$ cat src/rtl/keypad_pkg.sv
// Shared types and constants for the 4x4 matrix keypad scanner.
package keypad_pkg;

    typedef enum logic [1:0] {
        StIdle,
        StPend,
        StHeld,
        StRel
    } state_t;

    // one = exactly one key seen in the scan; code is its hex value.
    typedef struct packed {
        logic       one;
        logic [3:0] code;
    } class_t;

    localparam class_t CLASS_NONE = '{one: 1'b0, code: 4'h0};

    localparam logic [3:0] COL_RESET = 4'b1110;

    // Indexed by {row, col}; row 0 is the top row, col 0 the leftmost column.
    localparam logic [15:0][3:0] KEY_MAP = {
        4'hD, 4'hE, 4'hF, 4'h0,
        4'hC, 4'h9, 4'h8, 4'h7,
        4'hB, 4'h6, 4'h5, 4'h4,
        4'hA, 4'h3, 4'h2, 4'h1
    };

endpackage

$ cat src/rtl/keypad_col_driver.sv
// Column strobe rotation with per-column settle counter; flags sample and end-of-scan edges.
module keypad_col_driver
    import keypad_pkg::*;
#(
    parameter int unsigned SETTLE_CYCLES = 1024
) (
    input  logic       clk,
    input  logic       rst,
    output logic [3:0] col,
    output logic [1:0] col_idx,
    output logic       sample,
    output logic       scan_done
);

    localparam int unsigned CW = (SETTLE_CYCLES > 1) ? $clog2(SETTLE_CYCLES) : 1;
    localparam logic [CW-1:0] LAST = CW'(SETTLE_CYCLES - 1);

    logic [CW-1:0] cnt_q;
    logic [3:0]    col_q;
    logic [1:0]    idx_q;

    assign sample    = (cnt_q == LAST);
    assign scan_done = sample && (idx_q == 2'd3);
    assign col       = col_q;
    assign col_idx   = idx_q;

    always_ff @(posedge clk) begin
        if (rst) begin
            cnt_q <= '0;
            col_q <= COL_RESET;
            idx_q <= 2'd0;
        end else if (sample) begin
            cnt_q <= '0;
            col_q <= {col_q[2:0], col_q[3]};
            idx_q <= idx_q + 2'd1;
        end else begin
            cnt_q <= cnt_q + CW'(1);
        end
    end

endmodule

$ cat src/rtl/keypad_scanner.sv
// 4x4 keypad scanner: row sync, press matrix, ghost-rejecting classifier, debounce FSM, history.
module keypad_scanner
    import keypad_pkg::*;
#(
    parameter int unsigned SETTLE_CYCLES  = 1024,
    parameter int unsigned DEBOUNCE_SCANS = 4
) (
    input  logic        clk,
    input  logic        rst,
    input  logic [3:0]  row,
    output logic [3:0]  col,
    output logic [3:0]  key_code,
    output logic        key_valid,
    output logic        key_held,
    output logic [15:0] digits
);

    localparam int unsigned DW = (DEBOUNCE_SCANS < 2) ? 1 : $clog2(DEBOUNCE_SCANS + 1);
    localparam logic [DW-1:0] DEB = DW'(DEBOUNCE_SCANS);

    logic [1:0]  col_idx;
    logic        sample;
    logic        scan_done;

    logic [3:0]  row_meta_q, row_sync_q;
    logic [15:0] matrix_q, matrix_d;
    logic [4:0]  ones;
    logic [3:0]  hit;
    class_t      class_d, class_q;
    logic        eval_q;

    state_t      state_q, state_d;
    logic [DW-1:0] cnt_q, cnt_d, cnt_inc;
    logic [3:0]  cand_q, cand_d;
    logic [3:0]  code_q, code_d;
    logic        valid_q, valid_d;
    logic        held_q, held_d;
    logic [15:0] digits_q, digits_d;
    logic        accept;
    logic [3:0]  accept_key;

    keypad_col_driver #(
        .SETTLE_CYCLES(SETTLE_CYCLES)
    ) u_col_driver (
        .clk      (clk),
        .rst      (rst),
        .col      (col),
        .col_idx  (col_idx),
        .sample   (sample),
        .scan_done(scan_done)
    );

    always_comb begin
        matrix_d = matrix_q;
        if (sample) begin
            for (int r = 0; r < 4; r++) begin
                matrix_d[{r[1:0], col_idx}] = ~row_sync_q[r];
            end
        end
    end

    // Classify the matrix including the column captured on this same edge.
    always_comb begin
        ones = '0;
        hit  = '0;
        for (int i = 0; i < 16; i++) begin
            if (matrix_d[i]) begin
                ones = ones + 5'd1;
                hit  = 4'(i);
            end
        end
        class_d.one  = (ones == 5'd1);
        class_d.code = (ones == 5'd1) ? KEY_MAP[hit] : 4'h0;
    end

    assign cnt_inc = cnt_q + DW'(1);

    always_comb begin
        state_d    = state_q;
        cnt_d      = cnt_q;
        cand_d     = cand_q;
        code_d     = code_q;
        valid_d    = 1'b0;
        held_d     = held_q;
        digits_d   = digits_q;
        accept     = 1'b0;
        accept_key = cand_q;
        if (eval_q) begin
            unique case (state_q)
                StIdle: begin
                    if (class_q.one) begin
                        cand_d = class_q.code;
                        cnt_d  = DW'(1);
                        if (DEBOUNCE_SCANS == 1) begin
                            accept     = 1'b1;
                            accept_key = class_q.code;
                        end else begin
                            state_d = StPend;
                        end
                    end
                end
                StPend: begin
                    if (class_q.one && class_q.code == cand_q) begin
                        cnt_d = cnt_inc;
                        if (cnt_inc >= DEB) accept = 1'b1;
                    end else if (class_q.one) begin
                        cand_d = class_q.code;
                        cnt_d  = DW'(1);
                    end else begin
                        state_d = StIdle;
                    end
                end
                StHeld: begin
                    if (!class_q.one) begin
                        cnt_d = DW'(1);
                        if (DEBOUNCE_SCANS == 1) begin
                            held_d  = 1'b0;
                            state_d = StIdle;
                        end else begin
                            state_d = StRel;
                        end
                    end
                end
                StRel: begin
                    if (!class_q.one) begin
                        cnt_d = cnt_inc;
                        if (cnt_inc >= DEB) begin
                            held_d  = 1'b0;
                            state_d = StIdle;
                        end
                    end else begin
                        state_d = StHeld;
                    end
                end
                default: state_d = StIdle;
            endcase
        end
        if (accept) begin
            code_d   = accept_key;
            valid_d  = 1'b1;
            held_d   = 1'b1;
            digits_d = {digits_q[11:0], accept_key};
            state_d  = StHeld;
        end
    end

    always_ff @(posedge clk) begin
        if (rst) begin
            row_meta_q <= 4'hF;
            row_sync_q <= 4'hF;
            matrix_q   <= '0;
            class_q    <= CLASS_NONE;
            eval_q     <= 1'b0;
            state_q    <= StIdle;
            cnt_q      <= '0;
            cand_q     <= '0;
            code_q     <= '0;
            valid_q    <= 1'b0;
            held_q     <= 1'b0;
            digits_q   <= '0;
        end else begin
            row_meta_q <= row;
            row_sync_q <= row_meta_q;
            matrix_q   <= matrix_d;
            if (scan_done) class_q <= class_d;
            eval_q     <= scan_done;
            state_q    <= state_d;
            cnt_q      <= cnt_d;
            cand_q     <= cand_d;
            code_q     <= code_d;
            valid_q    <= valid_d;
            held_q     <= held_d;
            digits_q   <= digits_d;
        end
    end

    assign key_code  = code_q;
    assign key_valid = valid_q;
    assign key_held  = held_q;
    assign digits    = digits_q;

endmodule

$ cat config.mk
export PLATFORM = asap7
export DESIGN_NAME = keypad_scanner
export DESIGN_NICKNAME = d
export VERILOG_FILES = /design/src/rtl/keypad_pkg.sv /design/src/rtl/keypad_col_driver.sv /design/src/rtl/keypad_scanner.sv
export SDC_FILE = /design/constraint.sdc
export NUM_CORES = 1
export LEC_CHECK = 0
export BUFFER_PORTS_ARGS = -buffer_cell BUFx2_ASAP7_75t_R
export CAP_MARGIN = 20
export CORE_AREA = 1 1 13.6 10.1
export CORNER = TC
export DETAILED_ROUTE_END_ITERATION = 10
export DIE_AREA = 0 0 14.6 11.1
export HOLD_SLACK_MARGIN = 10.0
export PLACE_DENSITY_LB_ADDON = 0.12
export SYNTH_ARGS = -nofsm -noshare
export SYNTH_HDL_FRONTEND = slang
export SYNTH_SLANG_ARGS = --single-unit
$ cat constraint.sdc
# times in ps, capacitances in fF
create_clock -name clk -period 990 [get_ports clk]
set_input_delay 198 -clock clk [delete_from_list [all_inputs] [get_ports clk]]
set_output_delay 198 -clock clk [all_outputs]
set_load 5 [all_outputs]
-- Word level (Yosys, flattened, before mapping)
Memory sizes are Yosys's and may differ from the RTL's.
Index checks and enable logic that the tools add are counted.
- bits in read-only memories: 64
- memories: 1
- register bits: 77
- output and inout port bits: 26
- bits of input ports: 6
- word-level logic and storage cells: 160
- memories (memory ; words ; bits a word ; read ports ; clocked after memory_dff ; write ports ; line ; text):
    (no name shown) ; 16 ; 4 ; 1 ; 0 ; 0 ; keypad_scanner.sv:73 ; class_d.code = (ones == 5'd1) ? KEY_MAP[hit] : 4'h0;
- eq/ne operators: 19
- reduce and logical (&&, ||, !) cells: 18
- add/subtract/negate cells: 18
- bitwise logic cells: 4
- order comparisons: 10
- multiplexer cells: 73
- operators by type and width (kind ; number):
    adder 5 x 1 -> 5 bit, second input constant ; 15
    2-to-1 mux 5 bit ; 15
    2-to-1 mux 4 bit ; 18
    bitwise mux 16 bit ; 4
    2-to-1 mux 1 bit ; 16
    2-to-1 mux 16 bit ; 1
    2-to-1 mux 2 bit ; 8
    < comparator 4 x 5 -> 1 bit, second input constant ; 3
    != test 3 bit, second input constant ; 5
    2-to-1 mux 3 bit ; 4
    case mux 3 bit (4 select lines) ; 1
    AND reduction 6 bit ; 2
    adder 10 x 1 -> 10 bit, second input constant ; 1
    equality test 10 bit, second input constant ; 1
    != test 2 bit, second input constant ; 5
    demux 1 bit (select 2 bit) ; 4
    >= comparator 4 x 1 -> 1 bit, second input constant ; 2
    case mux 2 bit (4 select lines) ; 1
    case mux 4 bit (2 select lines) ; 1
    nonzero test 2 bit ; 4
    equality test 2 bit, second input constant ; 3
    logical AND 1 bit ; 6
    AND reduction 3 bit ; 2
    equality test 5 x 1 -> 1 bit, second input constant ; 1
    15 further kinds ; 19

-- Longest topological paths before layout
Gate-level depths: netlist of the first run.
- depth in word-level cells: 42
- gate-level depth with buffers: 23
- depth with buffers taken out: 19

-- Modules after synthesis
From an unflattened synthesis of the first run, not the netlist that was laid out.
- cells, all modules: 495
- area, all modules: 62.927 sq um
- by module, submodules not included (module ; times used ; area each (sq um) ; cells an instance ; sequential area each (sq um)):
    keypad_scanner ; 1 ; 53.465 ; 425 ; 16.621
    keypad_col_driver ; 1 ; 9.462 ; 70 ; 4.666

-- Worst setup path after synthesis of the first run
No wires, ideal clock.
- kind: register to register
- start point: register u_col_driver.cnt_q[0]
- end point: register class_q[0] (netlist name)
- setup time: 20.4 ps
- cell stages (with the launch flop): 24
- path slack: 193.8 ps
- data required time: 969.6 ps
- clock period less this slack: 796.2 ps
- data arrival time: 775.8 ps
- buffers on the path: 4
- cell sequence: DFFHQNx1 -> OR4x1 -> BUFx6f -> OR4x1 -> BUFx6f -> OR3x2 -> AND2x4 -> OA211x2 -> OR4x1 -> BUFx6f -> OR2x2 -> FAx1 -> BUFx2 -> AO21x1 -> AND2x2 -> OAI21x1 -> AOI221x1 -> FAx1 -> NOR2x1 -> OA211x2 -> AND4x1 -> OA31x2 -> OA211x2 -> AO32x1
- word-level cells in the longest chain between the ends: 35
- elaborated cells between the ends (all ways): 53
- those cells by class: 15 x add/sub; 2 x eq/ne; 34 x mux; 1 x reduce/logical; 1 x memory
- RTL lines (item ; line ; text):
    start, declared ; keypad_col_driver.sv:18 ; logic [CW-1:0] cnt_q;
    start signal, assigned ; keypad_col_driver.sv:37 ; cnt_q <= cnt_q + CW'(1);
    equality test 10 bit (*) ; keypad_col_driver.sv:22 ; assign sample = (cnt_q == LAST);
    2-to-1 mux 16 bit ; keypad_scanner.sv:55 ; if (sample) begin
    2-to-1 mux 1 bit ; keypad_scanner.sv:67 ; if (matrix_d[i]) begin
    adder 5 x 1 -> 5 bit ; keypad_scanner.sv:68 ; ones = ones + 5'd1;
    2-to-1 mux 5 bit ; keypad_scanner.sv:67 ;
    adder 5 x 1 -> 5 bit ; keypad_scanner.sv:68 ;
    2-to-1 mux 5 bit ; keypad_scanner.sv:67 ;
    adder 5 x 1 -> 5 bit ; keypad_scanner.sv:68 ;
    [... 19 more ...] ; -- ;
    adder 5 x 1 -> 5 bit ; keypad_scanner.sv:68 ;
    2-to-1 mux 5 bit ; keypad_scanner.sv:67 ;
    adder 5 x 1 -> 5 bit ; keypad_scanner.sv:68 ;
    2-to-1 mux 5 bit ; keypad_scanner.sv:67 ;
    adder 5 x 1 -> 5 bit ; keypad_scanner.sv:68 ;
    2-to-1 mux 5 bit ; keypad_scanner.sv:67 ;
    equality test 5 x 1 -> 1 bit ; keypad_scanner.sv:73 ;
    2-to-1 mux 4 bit ; keypad_scanner.sv:73 ;
    end signal, assigned ; keypad_scanner.sv:165 ; if (scan_done) class_q <= class_d;
    end, declared ; keypad_scanner.sv:29 ; class_t class_d, class_q;
Mark *: on every way between the ends. The rest lies on a longest branch, timed or not. The select of a mux whose other input is x is not followed.
A chain may end at the register's enable or synchronous reset.

-- Worst setup path after layout of the first run
- start point: register u_col_driver.cnt_q[0]
- end point: register class_q[1] (netlist name)
Same word-level chain as after synthesis.

==> results of run 1 <==
-- area by class of cell --
| type | count | area (um2) | area share [%] |
|---|---|---|---|
| Timing Repair Buffer | 34 | 2.52 | 3.62 |
| Sequential cell | 73 | 21.3 | 30.6 |
| Clock inverter | 1 | 0.0729 | 0.105 |
| Tap cell | 66 | 1.92 | 2.77 |
| Clock buffer | 15 | 1.66 | 2.39 |
| Multi-Input combinational cell | 364 | 39.8 | 57.3 |
| Inverter | 52 | 2.27 | 3.27 |
-- final timing paths --
check / from / to / slack [ps] / cells after the start
worst max-delay path: u_col_driver.cnt_q[0] / class_q[1] / 116 / 20
worst min-delay path: row_meta_q[1] / row_sync_q[1] / 44 / 1
worst max register to register: u_col_driver.cnt_q[0] / class_q[1] / 116 / 20
worst min register to register: row_meta_q[1] / row_sync_q[1] / 44 / 1
-- cell families after synthesis --
logic type	share of synthesized area, %
AOI/OAI and AO/OA	25.0
xor gates and xnor gates	4.85
adders and majority gates	1.83
buffers and inverters	7.48
DFF	32.2
and+or+nand+nor	28.6
-- worst max-delay path, delay by kind of cell, from the launching register on --
| kind | cells | cell delay, ps |
|---|---|---|
| and+or+nand+nor | 10 | 413 |
| AOI/OAI and AO/OA | 6 | 216 |
| adders and majority gates | 2 | 101 |
| DFF | 1 | 70 |
| buffers and inverters | 2 | 62 |
-- sequential cells by signal, summed over array words and instances, names as in the netlist, 2 cells and up --
register	flops
class_q	5
row_sync_q	4
key_code	3
matrix_q	16
state_q	2
u_col_driver.col	4
cnt_q	3
digits	13
row_meta_q	4
u_col_driver.col_idx	2
accept_key	4
u_col_driver.cnt_q	10
-- synthesized netlist by cell type (all sizes together), types with 22 or more instances --
cell type	instances
NOR2	22
AO21	26
OA211	36
NAND2	56
OR3	22
DFFHQN	73
INV	52
AND2	22
BUF	33
AND3	24
OR2	22
OA21	22
-- power by group --
| group | switching (uW) | leakage, uW | internal (uW) | total [uW] |
|---|---|---|---|---|
| Combinational | 1.86 | 0.0550 | 1.25 | 3.16 |
| Sequential | 0.843 | 0.0160 | 87.4 | 88.3 |
| Clock | 29.0 | 0.00211 | 29.9 | 58.9 |
| Total | 31.7 | 0.0730 | 119 | 150 |
-- layer usage --
| layer | vias up | track usage (%) |
|---|---|---|
| M6 | 0 | 0 |
| M1 | 1822 | - |
| M4 | 29 | 2.81 |
| M3 | 211 | 16.1 |
| M5 | 0 | 1.71 |
| M2 | 2472 | 22.0 |
| M7 | - | 0 |
-- through the flow --
step | worst slack, ps | area, um2 | total power, uW
after floorplan | 194 | 66.1 | 94.7
after global placement | 138 | 67.9 | 95.1
after detailed placement | 122 | 67.9 | 95.1
after CTS | 122 | 69.6 | 151
after global routing | 88.8 | 69.6 | 154
final | 116 | 69.6 | 150
==> flow_results.xml, run 1 <==
<?xml version="1.0" encoding="UTF-8"?>
<metrics>
  <group name="status">
    <metric name="run_status" unit="">finished clean</metric>
  </group>
  <group name="sta">
    <metric name="final_min_period_over_clock_period" unit="%">88.3</metric>
    <metric name="final.setup_skew" unit="ps">4.01</metric>
    <metric name="fmaxAchievable" unit="GHz">1.14</metric>
    <metric name="slew_headroom" unit="%">55.6</metric>
    <metric name="holdWs" unit="ps">43.5</metric>
    <metric name="fin_crit" unit="ps">874</metric>
    <metric name="final_max_slew_viol_count" unit="">0</metric>
    <metric name="final_hold_viol_count" unit="">0</metric>
    <metric name="grt_setup_unrepaired" unit="">false</metric>
    <metric name="finalSetupViolCount" unit="">0</metric>
    <metric name="total_negative_slack_for_setup_checks" unit="ps">0</metric>
    <metric name="worstMarginPinSlew" unit="ps">142</metric>
  </group>
  <group name="cts">
    <metric name="clock_slew_seen_by_the_registers_of_the_worst_setup_and_hold_paths" unit="ps">22</metric>
    <metric name="cts-buffers-inserted" unit="">9</metric>
    <metric name="tritoncts_num_sinks" unit="">73</metric>
    <metric name="cts_max_level" unit="">3</metric>
    <metric name="cts_setup_buffers" unit="">0</metric>
    <metric name="buffer_cell_driving_the_clock_tree_root" unit="">BUFx4</metric>
    <metric name="tritoncts_clock_tree" unit="">done</metric>
    <metric name="worstSkewPairLatency" unit="ps">63</metric>
    <metric name="cts_hold_buffers" unit="">0</metric>
    <metric name="post_cts_resized" unit="">0</metric>
    <metric name="clock_path_buffers" unit="">2</metric>
  </group>
  <group name="place">
    <metric name="place.port_buffers" unit="">31</metric>
    <metric name="placed_cells" unit="">589</metric>
    <metric name="post-dp-hpwl" unit="um">860</metric>
    <metric name="place.gp.congestion" unit="">0.567</metric>
  </group>
  <group name="cells_and_area">
    <metric name="count_of_fill_cells_added_during_filler_insertion" unit="">581</metric>
    <metric name="commonest_non_fill_non_tap_cell_in_the_layout" unit="">DFFHQNx1</metric>
    <metric name="flow.area_growth_from_synthesis" unit="%">5.32</metric>
    <metric name="drive_above_1_share" unit="%">35.8</metric>
    <metric name="most_frequent_cells_in_the_layout" unit="">DFFHQNx1, NAND2x1, INVx1</metric>
    <metric name="final_cell_count_no_fill" unit="">605</metric>
    <metric name="postLayoutCoreUtil" unit="%">62.3</metric>
    <metric name="total_number_of_nets_in_the_final_design" unit="">544</metric>
    <metric name="insertedDiodeCount" unit="">0</metric>
  </group>
  <group name="logic_synthesis">
    <metric name="synth.distinct_cells" unit="">44</metric>
    <metric name="synthesis.nets" unit="">532</metric>
    <metric name="yosys_warnings" unit="">1</metric>
    <metric name="syn_avg_cell_area" unit="um2">0.127</metric>
    <metric name="yosys.area.top_type" unit="">DFFHQNx1</metric>
    <metric name="seq_area_frac_synth" unit="%">32.2</metric>
    <metric name="yosys_most_used_dff" unit="">DFFHQNx1</metric>
    <metric name="gate_count_of_the_mapped_netlist" unit="">522</metric>
    <metric name="asyncSetResetFlopFracSynth" unit="%">0</metric>
    <metric name="ys_top_cells_by_area" unit="">DFFHQNx1, NAND2x1, OA211x2, AO21x1, INVx1</metric>
    <metric name="synth_seq_cells" unit="">73</metric>
    <metric name="synth_top_area_share" unit="%">32.2</metric>
    <metric name="synth_area" unit="um2">66.1</metric>
  </group>
  <group name="floorplan">
    <metric name="design.portCount" unit="">32</metric>
    <metric name="core-area" unit="um2">112</metric>
    <metric name="rows" unit="">33</metric>
    <metric name="chipHeight" unit="um">11.1</metric>
    <metric name="die_w" unit="um">14.6</metric>
    <metric name="floorplan.initialDensity" unit="%">59.2</metric>
    <metric name="die-area" unit="um2">162</metric>
  </group>
  <group name="critical_path">
    <metric name="critical_path_cell_by_cell" unit="">OR4x1 -&gt; NOR3x1 -&gt; AND3x1 -&gt; OAI21x1 -&gt; OA211x2 -&gt; OR4x1 -&gt; OR2x2 -&gt; FAx1 -&gt; BUFx3 -&gt; INVx1 -&gt; AND4x2 -&gt; NOR2x1 -&gt; OR2x2 -&gt; FAx1 -&gt; NOR2x1 -&gt; OA211x2 -&gt; AND4x1 -&gt; OA31x2 -&gt; OA211x2 -&gt; AO32x1</metric>
    <metric name="timing_worst_setup_path_type" unit="">reg -&gt; reg</metric>
    <metric name="crit_slowest_cell" unit="">DFFHQNx1</metric>
    <metric name="timing.critical_path.arrival" unit="ps">932</metric>
    <metric name="cp.required" unit="ps">1047</metric>
    <metric name="crit_path_frequent_cell" unit="">OA211x2</metric>
    <metric name="worst_setup_path_end_kind" unit="">register</metric>
    <metric name="startpoint_type" unit="">register</metric>
    <metric name="timing.critical_path.fanout_max" unit="">12</metric>
    <metric name="cpPeakStageDelay" unit="ps">70</metric>
  </group>
  <group name="detailed_routing">
    <metric name="firstDrtPassIters" unit="">3</metric>
    <metric name="top_signal_layer_used" unit="">M5</metric>
    <metric name="postRouteWirelength" unit="um">1130</metric>
    <metric name="route.m3.wl" unit="um">514</metric>
    <metric name="vias" unit="">4534</metric>
    <metric name="drc" unit="">0</metric>
    <metric name="wl_m4" unit="um">112</metric>
    <metric name="postRouteAntennaNets" unit="">0</metric>
    <metric name="routed_via_count_divided_by_cell_count" unit="">7.49</metric>
    <metric name="drt_iter0_markers" unit="">143</metric>
    <metric name="wl_m2" unit="um">486</metric>
    <metric name="wirelength_per_cell" unit="um">1.87</metric>
  </group>
  <group name="global_routing">
    <metric name="first_global_vias" unit="">4119</metric>
    <metric name="grt_start_max_net_pins" unit="">56</metric>
    <metric name="globalRouteTotalUtil" unit="%">8.75</metric>
    <metric name="grt_first_pass_wirelength" unit="um">1880</metric>
    <metric name="grt-ovfl-total" unit="">0</metric>
  </group>
  <group name="worst_hold_path">
    <metric name="type_of_the_worst_min_delay_path" unit="">reg -&gt; reg</metric>
  </group>
  <group name="pwr">
    <metric name="power.density" unit="mW/mm2">2160</metric>
    <metric name="max-vdd-ir-drop" unit="uV">617</metric>
    <metric name="leakagePower" unit="uW">0.0730</metric>
  </group>
  <group name="run">
    <metric name="drv.max_cap_violation_count" unit="">0</metric>
  </group>
</metrics>
No activity file was read; power rests on OpenSTA's default activity.
==> run 2: changes to the inputs <==
--- a/config.mk
+++ b/config.mk
@@ -11,6 +11,7 @@
 export CORNER = TC
 export DETAILED_ROUTE_END_ITERATION = 10
 export DIE_AREA = 0 0 14.6 11.1
+export GPL_TIMING_DRIVEN = 0
 export HOLD_SLACK_MARGIN = 10.0
 export PLACE_DENSITY_LB_ADDON = 0.12
 export SYNTH_ARGS = -nofsm -noshare
==> run 2 against run 1 <==
Against the previous run: first-iteration DRC count down 39%; sequential share of layout area down 1.1 points; final cell count rose by 4.6%; non-clock buffer count grew 29; count of clock-buffer cells in the layout shrank 3; die area did not move; total power is 3.6% higher; highest routed layer unchanged; largest power group unchanged.
==> flow_results.xml, run 2 (synthesis gave the netlist of run 1 again) <==
<?xml version="1.0" encoding="UTF-8"?>
<metrics>
  <group name="status">
    <metric name="run_status" unit="">finished clean</metric>
  </group>
  <group name="cells_and_area">
    <metric name="insertedDiodeCount" unit="">0</metric>
    <metric name="largest_register" unit="">matrix_q</metric>
    <metric name="fin_area" unit="um2">72.1</metric>
    <metric name="total_number_of_nets_in_the_final_design" unit="">573</metric>
    <metric name="flip_flop_count_of_the_largest_register_after_layout" unit="">16</metric>
    <metric name="drive_above_1_share" unit="%">39.0</metric>
    <metric name="most_frequent_cells_in_the_layout" unit="">DFFHQNx1, BUFx2, NAND2x1</metric>
    <metric name="count_of_fill_cells_added_during_filler_insertion" unit="">594</metric>
    <metric name="flow.area_growth_from_synthesis" unit="%">9.07</metric>
    <metric name="commonest_non_fill_non_tap_cell_in_the_layout" unit="">DFFHQNx1</metric>
  </group>
  <group name="detailed_routing">
    <metric name="drc" unit="">0</metric>
    <metric name="postRouteWirelength" unit="um">1210</metric>
    <metric name="firstDrtPassIters" unit="">4</metric>
    <metric name="postRouteAntennaNets" unit="">0</metric>
    <metric name="wirelength_per_cell" unit="um">1.91</metric>
    <metric name="vias" unit="">4663</metric>
    <metric name="routed_via_count_divided_by_cell_count" unit="">7.37</metric>
    <metric name="drt_iter0_markers" unit="">87</metric>
  </group>
  <group name="cts">
    <metric name="clock_path_buffers" unit="">2</metric>
    <metric name="cts_hold_buffers" unit="">0</metric>
    <metric name="tritoncts_num_sinks" unit="">73</metric>
    <metric name="post_cts_resized" unit="">0</metric>
    <metric name="buffer_cell_driving_the_clock_tree_root" unit="">BUFx4</metric>
    <metric name="cts_setup_buffers" unit="">0</metric>
    <metric name="cts-buffers-inserted" unit="">9</metric>
    <metric name="cts_max_level" unit="">3</metric>
    <metric name="tritoncts_clock_tree" unit="">done</metric>
    <metric name="clock_slew_seen_by_the_registers_of_the_worst_setup_and_hold_paths" unit="ps">25</metric>
    <metric name="worstSkewPairLatency" unit="ps">63</metric>
  </group>
  <group name="floorplan">
    <metric name="die_w" unit="um">14.6</metric>
    <metric name="rows" unit="">33</metric>
    <metric name="core-area" unit="um2">112</metric>
    <metric name="die-area" unit="um2">162</metric>
    <metric name="floorplan.initialDensity" unit="%">59.2</metric>
    <metric name="chipHeight" unit="um">11.1</metric>
    <metric name="design.portCount" unit="">32</metric>
  </group>
  <group name="pwr">
    <metric name="power.density" unit="mW/mm2">2160</metric>
    <metric name="leakagePower" unit="uW">0.0778</metric>
    <metric name="max-vdd-ir-drop" unit="uV">797</metric>
  </group>
  <group name="critical_path">
    <metric name="timing.critical_path.arrival" unit="ps">915</metric>
    <metric name="worst_setup_path_end_kind" unit="">register</metric>
    <metric name="cpPeakStageDelay" unit="ps">72</metric>
    <metric name="crit_start" unit="">u_col_driver.cnt_q[0]</metric>
    <metric name="worstRegToRegCells" unit="">23</metric>
    <metric name="critical_path_cell_by_cell" unit="">OR4x1 -&gt; BUFx6f -&gt; OR4x1 -&gt; BUFx6f -&gt; OR3x2 -&gt; AND2x4 -&gt; OA211x2 -&gt; OR4x1 -&gt; BUFx6f -&gt; OR2x2 -&gt; FAx1 -&gt; BUFx2 -&gt; AO21x1 -&gt; AND2x2 -&gt; OAI21x1 -&gt; AOI221x1 -&gt; FAx1 -&gt; NOR2x1 -&gt; OA211x2 -&gt; AND4x1 -&gt; OA31x2 -&gt; OA211x2 -&gt; AO32x1</metric>
    <metric name="crit_slowest_cell" unit="">FAx1</metric>
    <metric name="timing.reg2reg.setup_slack" unit="ps">132</metric>
    <metric name="timing.critical_path.fanout_max" unit="">10</metric>
    <metric name="timing_worst_setup_path_type" unit="">reg -&gt; reg</metric>
    <metric name="worstReg2RegEnd" unit="">class_q[1]</metric>
    <metric name="r2r-start" unit="">u_col_driver.cnt_q[0]</metric>
    <metric name="worstPathBufferInverterCount" unit="">4</metric>
    <metric name="startpoint_type" unit="">register</metric>
    <metric name="crit_family" unit="">simple AND/OR/NAND/NOR gates</metric>
    <metric name="cp.required" unit="ps">1047</metric>
  </group>
  <group name="global_routing">
    <metric name="grt_first_pass_wirelength" unit="um">2010</metric>
    <metric name="first_global_vias" unit="">4331</metric>
    <metric name="globalRouteTotalUtil" unit="%">9.40</metric>
    <metric name="grt_start_max_net_pins" unit="">13</metric>
    <metric name="grt-ovfl-total" unit="">0</metric>
  </group>
  <group name="place">
    <metric name="placed_area" unit="um2">70.2</metric>
    <metric name="place.gp.congestion" unit="">0.541</metric>
    <metric name="post-dp-hpwl" unit="um">944</metric>
    <metric name="place.port_buffers" unit="">30</metric>
  </group>
  <group name="run">
    <metric name="drv.max_cap_violation_count" unit="">0</metric>
  </group>
  <group name="sta">
    <metric name="final_hold_viol_count" unit="">0</metric>
    <metric name="grt_setup_unrepaired" unit="">false</metric>
    <metric name="finalSetupViolCount" unit="">0</metric>
    <metric name="final.setup_skew" unit="ps">4.85</metric>
    <metric name="worstMarginPinSlew" unit="ps">90.2</metric>
    <metric name="slew_headroom" unit="%">71.8</metric>
    <metric name="final_max_slew_viol_count" unit="">0</metric>
    <metric name="fin_crit" unit="ps">858</metric>
    <metric name="final_min_period_over_clock_period" unit="%">86.6</metric>
    <metric name="fmaxAchievable" unit="GHz">1.17</metric>
    <metric name="total_negative_slack_for_setup_checks" unit="ps">0</metric>
  </group>
  <group name="worst_hold_path">
    <metric name="min-delay-start" unit="">row_meta_q[3]</metric>
    <metric name="whs_path_depth" unit="">1</metric>
    <metric name="type_of_the_worst_min_delay_path" unit="">reg -&gt; reg</metric>
    <metric name="hold_path_end" unit="">row_sync_q[3]</metric>
  </group>
</metrics>
## run 2: layout make-up
class	count	area [um2]	area share, %
Clock inverter	3	0.248	0.344
Inverter	52	2.27	3.16
Buffer	33	2.67	3.70
Timing Repair Buffer	30	2.19	3.03
Sequential cell	73	21.3	29.5
Clock buffer	12	1.63	2.27
Tap cell	66	1.92	2.67
Multi-Input combinational cell	364	39.8	55.3
## run 2: how the worst max path moves through the flow
stage / to / slack [ps] / cells past startpoint
finish: class_q[1] / 132 / 23
global route: class_q[0] / 105 / 23
CTS: class_q[1] / 137 / 23
detailed placement: class_q[0] / 140 / 23
global placement: class_q[0] / 143 / 23
floorplan: class_q[0] / 194 / 23
## run 2: through the flow
step	hold slack (ps)	total power, uW	std cells	setup WS (ps)	utilization (%)
4_1_cts	46.2	156	633	137	64.6
3_3_place_gp	46.0	95.6	618	143	62.9
6_report	45.3	156	633	132	64.6
3_5_place_dp	46.9	95.6	618	140	62.9
2_1_floorplan	45.7	94.7	522	194	-
5_1_grt	45.8	159	633	105	64.6
## run 2: per-layer routing
| layer | global-route usage [%] | vias to the layer above | wire length, um |
|---|---|---|---|
| M5 | 1.22 | 0 | 13 |
| M3 | 17.8 | 223 | 559 |
| M6 | 0 | 0 | 0 |
| M1 | - | 1879 | - |
| M4 | 2.61 | 26 | 104 |
| M7 | 0 | - | 0 |
| M2 | 24.1 | 2535 | 535 |
## run 2: power by group
group | switching [uW] | total [uW] | internal (uW) | leakage (uW)
clock network | 31.0 | 64.0 | 33.0 | 0.00245
registers | 0.818 | 88.2 | 87.4 | 0.0160
logic | 2.12 | 3.70 | 1.52 | 0.0594
## run 2: worst register-to-register path, stage delays in order, from the launching register on
cell and delay, ps:
DFFHQNx1 71, OR4x1 45, BUFx6f 23, OR4x1 41, BUFx6f 23, OR3x2 47, AND2x4 28, OA211x2 40
OR4x1 40, BUFx6f 23, OR2x2 28, FAx1 72, BUFx2 48, AO21x1 27, AND2x2 20, OAI21x1 9
AOI221x1 31, FAx1 55, NOR2x1 17, OA211x2 40, AND4x1 19, OA31x2 26, OA211x2 42, AO32x1 35
==> run 3: changes to the inputs <==
--- a/config.mk
+++ b/config.mk
@@ -5,12 +5,13 @@
 export SDC_FILE = /design/constraint.sdc
 export NUM_CORES = 1
 export LEC_CHECK = 0
+export ABC_AREA = 1
 export BUFFER_PORTS_ARGS = -buffer_cell BUFx2_ASAP7_75t_R
 export CAP_MARGIN = 20
-export CORE_AREA = 1 1 13.6 10.1
+export CORE_AREA = 1 1 13.3 9.9
 export CORNER = TC
 export DETAILED_ROUTE_END_ITERATION = 10
-export DIE_AREA = 0 0 14.6 11.1
+export DIE_AREA = 0 0 14.3 10.9
 export GPL_TIMING_DRIVEN = 0
 export HOLD_SLACK_MARGIN = 10.0
 export PLACE_DENSITY_LB_ADDON = 0.12
==> run 3 against run 2 <==
Against the previous run: combinational power is 14% higher; non-clock buffer count is 13 lower; fmax is 2.2% higher; final cell count is 3.0% lower; flip-flop and latch count stayed put; count of clock-buffer cells in the layout is 1 higher; worst setup slack better by 19 ps; routed wire length is 19% lower; clock skew is 0.82 ps lower; total power is 2.5% lower; critical path type unchanged; critical endpoint is now class_q[2]; highest routed layer unchanged.
==> flow_results.xml, run 3 <==
<?xml version="1.0" encoding="UTF-8"?>
<metrics>
  <group name="logic_synthesis">
    <metric name="asyncSetResetFlopFracSynth" unit="%">0</metric>
    <metric name="yosys_warnings" unit="">1</metric>
    <metric name="yosys_most_used_dff" unit="">DFFHQNx1</metric>
    <metric name="gate_count_of_the_mapped_netlist" unit="">503</metric>
    <metric name="yosys.area.top_type" unit="">DFFHQNx1</metric>
    <metric name="synth_area" unit="um2">63.2</metric>
    <metric name="synthesis.nets" unit="">513</metric>
    <metric name="seq_area_frac_synth" unit="%">33.7</metric>
    <metric name="synth.distinct_cells" unit="">40</metric>
    <metric name="syn_avg_cell_area" unit="um2">0.126</metric>
    <metric name="ys_top_cells_by_area" unit="">DFFHQNx1, NAND2x1, OAI21x1, NOR2x1, INVx1</metric>
    <metric name="synth_top_area_share" unit="%">33.7</metric>
    <metric name="synth_seq_cells" unit="">73</metric>
    <metric name="yosys.cell_count.top_type" unit="">INVx1</metric>
    <metric name="netlist_top_cells_count" unit="">INVx1, DFFHQNx1, NAND2x1</metric>
  </group>
  <group name="sta">
    <metric name="finalSetupViolCount" unit="">0</metric>
    <metric name="grt_setup_unrepaired" unit="">false</metric>
    <metric name="slew_headroom" unit="%">72.0</metric>
    <metric name="final_min_period_over_clock_period" unit="%">84.7</metric>
    <metric name="worstMarginPinSlew" unit="ps">89.5</metric>
    <metric name="total_negative_slack_for_setup_checks" unit="ps">0</metric>
    <metric name="fin_ws" unit="ps">151</metric>
    <metric name="fmaxAchievable" unit="GHz">1.19</metric>
    <metric name="holdWs" unit="ps">42.6</metric>
    <metric name="final.setup_skew" unit="ps">4.03</metric>
    <metric name="final_hold_viol_count" unit="">0</metric>
    <metric name="final_max_slew_viol_count" unit="">0</metric>
    <metric name="fin_crit" unit="ps">839</metric>
  </group>
  <group name="critical_path">
    <metric name="timing_worst_setup_path_type" unit="">reg -&gt; reg</metric>
    <metric name="timing.critical_path.fanout_max" unit="">8</metric>
    <metric name="crit_start" unit="">u_col_driver.cnt_q[0]</metric>
    <metric name="r2r-start" unit="">u_col_driver.cnt_q[0]</metric>
    <metric name="worst_setup_path_end_kind" unit="">register</metric>
    <metric name="cp.required" unit="ps">1040</metric>
    <metric name="timing.critical_path.arrival" unit="ps">889</metric>
    <metric name="startpoint_type" unit="">register</metric>
  </group>
  <group name="cts">
    <metric name="buffer_cell_driving_the_clock_tree_root" unit="">BUFx4</metric>
    <metric name="cts_max_level" unit="">3</metric>
    <metric name="tritoncts_clock_tree" unit="">done</metric>
    <metric name="tritoncts_num_sinks" unit="">73</metric>
    <metric name="cts_setup_buffers" unit="">0</metric>
    <metric name="clock_slew_seen_by_the_registers_of_the_worst_setup_and_hold_paths" unit="ps">24</metric>
    <metric name="worstSkewPairLatency" unit="ps">64</metric>
    <metric name="cts-buffers-inserted" unit="">9</metric>
    <metric name="clock_path_buffers" unit="">2</metric>
    <metric name="cts_hold_buffers" unit="">0</metric>
    <metric name="post_cts_resized" unit="">0</metric>
  </group>
  <group name="global_routing">
    <metric name="first_global_vias" unit="">3835</metric>
    <metric name="grt_start_max_net_pins" unit="">13</metric>
    <metric name="grt-ovfl-total" unit="">0</metric>
    <metric name="grt_first_pass_wirelength" unit="um">1670</metric>
    <metric name="globalRouteTotalUtil" unit="%">8.00</metric>
  </group>
  <group name="cells_and_area">
    <metric name="insertedDiodeCount" unit="">0</metric>
    <metric name="postLayoutCoreUtil" unit="%">65.2</metric>
    <metric name="total_number_of_nets_in_the_final_design" unit="">555</metric>
    <metric name="largest_register" unit="">matrix_q</metric>
    <metric name="count_of_fill_cells_added_during_filler_insertion" unit="">559</metric>
    <metric name="drive_above_1_share" unit="%">29.1</metric>
    <metric name="commonest_non_fill_non_tap_cell_in_the_layout" unit="">INVx1</metric>
    <metric name="flip_flop_count_of_the_largest_register_after_layout" unit="">16</metric>
    <metric name="most_frequent_cells_in_the_layout" unit="">INVx1, DFFHQNx1, NAND2x1</metric>
    <metric name="flow.area_growth_from_synthesis" unit="%">9.32</metric>
  </group>
  <group name="detailed_routing">
    <metric name="drt_iter0_markers" unit="">67</metric>
    <metric name="wirelength_per_cell" unit="um">1.59</metric>
    <metric name="firstDrtPassIters" unit="">2</metric>
    <metric name="routed_via_count_divided_by_cell_count" unit="">6.64</metric>
    <metric name="postRouteAntennaNets" unit="">0</metric>
    <metric name="postRouteWirelength" unit="um">979</metric>
    <metric name="vias" unit="">4075</metric>
    <metric name="drc" unit="">0</metric>
  </group>
  <group name="place">
    <metric name="post-place-ws" unit="ps">151</metric>
    <metric name="post-dp-hpwl" unit="um">777</metric>
    <metric name="place.port_buffers" unit="">31</metric>
    <metric name="place.gp.congestion" unit="">0.534</metric>
  </group>
  <group name="run">
    <metric name="drv.max_cap_violation_count" unit="">0</metric>
  </group>
  <group name="pwr">
    <metric name="leakagePower" unit="uW">0.0683</metric>
    <metric name="max-vdd-ir-drop" unit="uV">830</metric>
    <metric name="power.density" unit="mW/mm2">2200</metric>
  </group>
  <group name="floorplan">
    <metric name="chipHeight" unit="um">10.9</metric>
    <metric name="rows" unit="">32</metric>
    <metric name="die-area" unit="um2">156</metric>
    <metric name="floorplan.initialDensity" unit="%">59.7</metric>
    <metric name="design.portCount" unit="">32</metric>
    <metric name="die_w" unit="um">14.3</metric>
    <metric name="core-area" unit="um2">106</metric>
  </group>
  <group name="status">
    <metric name="run_status" unit="">finished clean</metric>
  </group>
  <group name="worst_hold_path">
    <metric name="min-delay-start" unit="">row_meta_q[2]</metric>
    <metric name="type_of_the_worst_min_delay_path" unit="">reg -&gt; reg</metric>
  </group>
</metrics>
==> run 3: cell count changes after synthesis, moves of 13 or more <==
cell     delta
OR3x1      -16
AOI21x1    +16
NOR2x1     +20
BUFx2      -13
OAI21x1    +15
AO22x1     +15
OR2x2      -15
OA211x2    -29
INVx1      +27
==> run 3: layout make-up <==
type	instances	area [um2]	area share [%]
buffer	19	1.63	2.36
clock buffer	13	1.52	2.20
clock inverter	3	0.248	0.359
inverter	84	3.81	5.51
multi-input combinational	327	36.5	52.8
sequential	73	21.3	30.8
tap	64	1.87	2.70
timing repair buffer	31	2.26	3.27
==> run 3: worst max-delay path, cell delays in order, from the launching register on <==
cell and delay (ps):
DFFHQNx1 69, NOR2x2 25, NAND2x2 30, NOR2x2 35, NAND2x2 34, NOR2x2 23
AO21x2 32, NAND2x2 23, INVx4 13, AOI21x1 21, OAI21x1 22, NAND3x2 34
NAND2x1 20, NOR2x2 19, OAI21x1 22, NAND2x1 26, NOR2x2 18, OAI21x1 21
NAND2x1 15, INVx1 16, FAx1 80, FAx1 83, NAND2x1 24, AND4x1 37
OAI21x1 14, AOI21x1 22, NAND3x2 21, OAI21x1 15
==> run 3: metrics by stage <==
step	instance area (um2)	cells	power, uW
detailed placement	67.3	598	95.9
global placement	67.3	598	95.9
finish	69.1	614	152
floorplan	63.2	503	95.0
global route	69.1	614	155
CTS	69.1	614	153
==> run 3: worst paths after layout <==
check | depth (start not counted) | endpoint | slack, ps
max | 27 | class_q[2] | 151
min | 1 | row_sync_q[2] | 43
min reg2reg | 1 | row_sync_q[2] | 43
max reg2reg | 27 | class_q[2] | 151
==> run 3: cell families (layout without fill, tap and decap cells) <==
family | count (synthesis) | count (layout) | share of synthesized area, %
buffers and inverters | 103 | 150 | 8.61
AO/OA/AOI/OAI | 124 | 124 | 22.0
adder cells (fa/ha/maj) | 4 | 4 | 1.29
AND/OR/NAND/NOR | 188 | 188 | 31.5
flip-flops | 73 | 73 | 33.7
XOR/XNOR | 11 | 11 | 2.86
==> run 3: layer usage <==
layer	up-vias	global-route usage [%]	wire length [um]
M1	1682	-	-
M5	0	1.78	24
M3	145	15.0	454
M2	2222	19.1	436
M6	0	0	0
M7	-	0	0
M4	26	3.16	64
==> run 3: power by group <==
group | switching, uW | leakage, uW | internal [uW]
combinational | 2.61 | 0.0501 | 1.57
sequential | 0.687 | 0.0160 | 87.3
clock | 30.8 | 0.00217 | 29.0
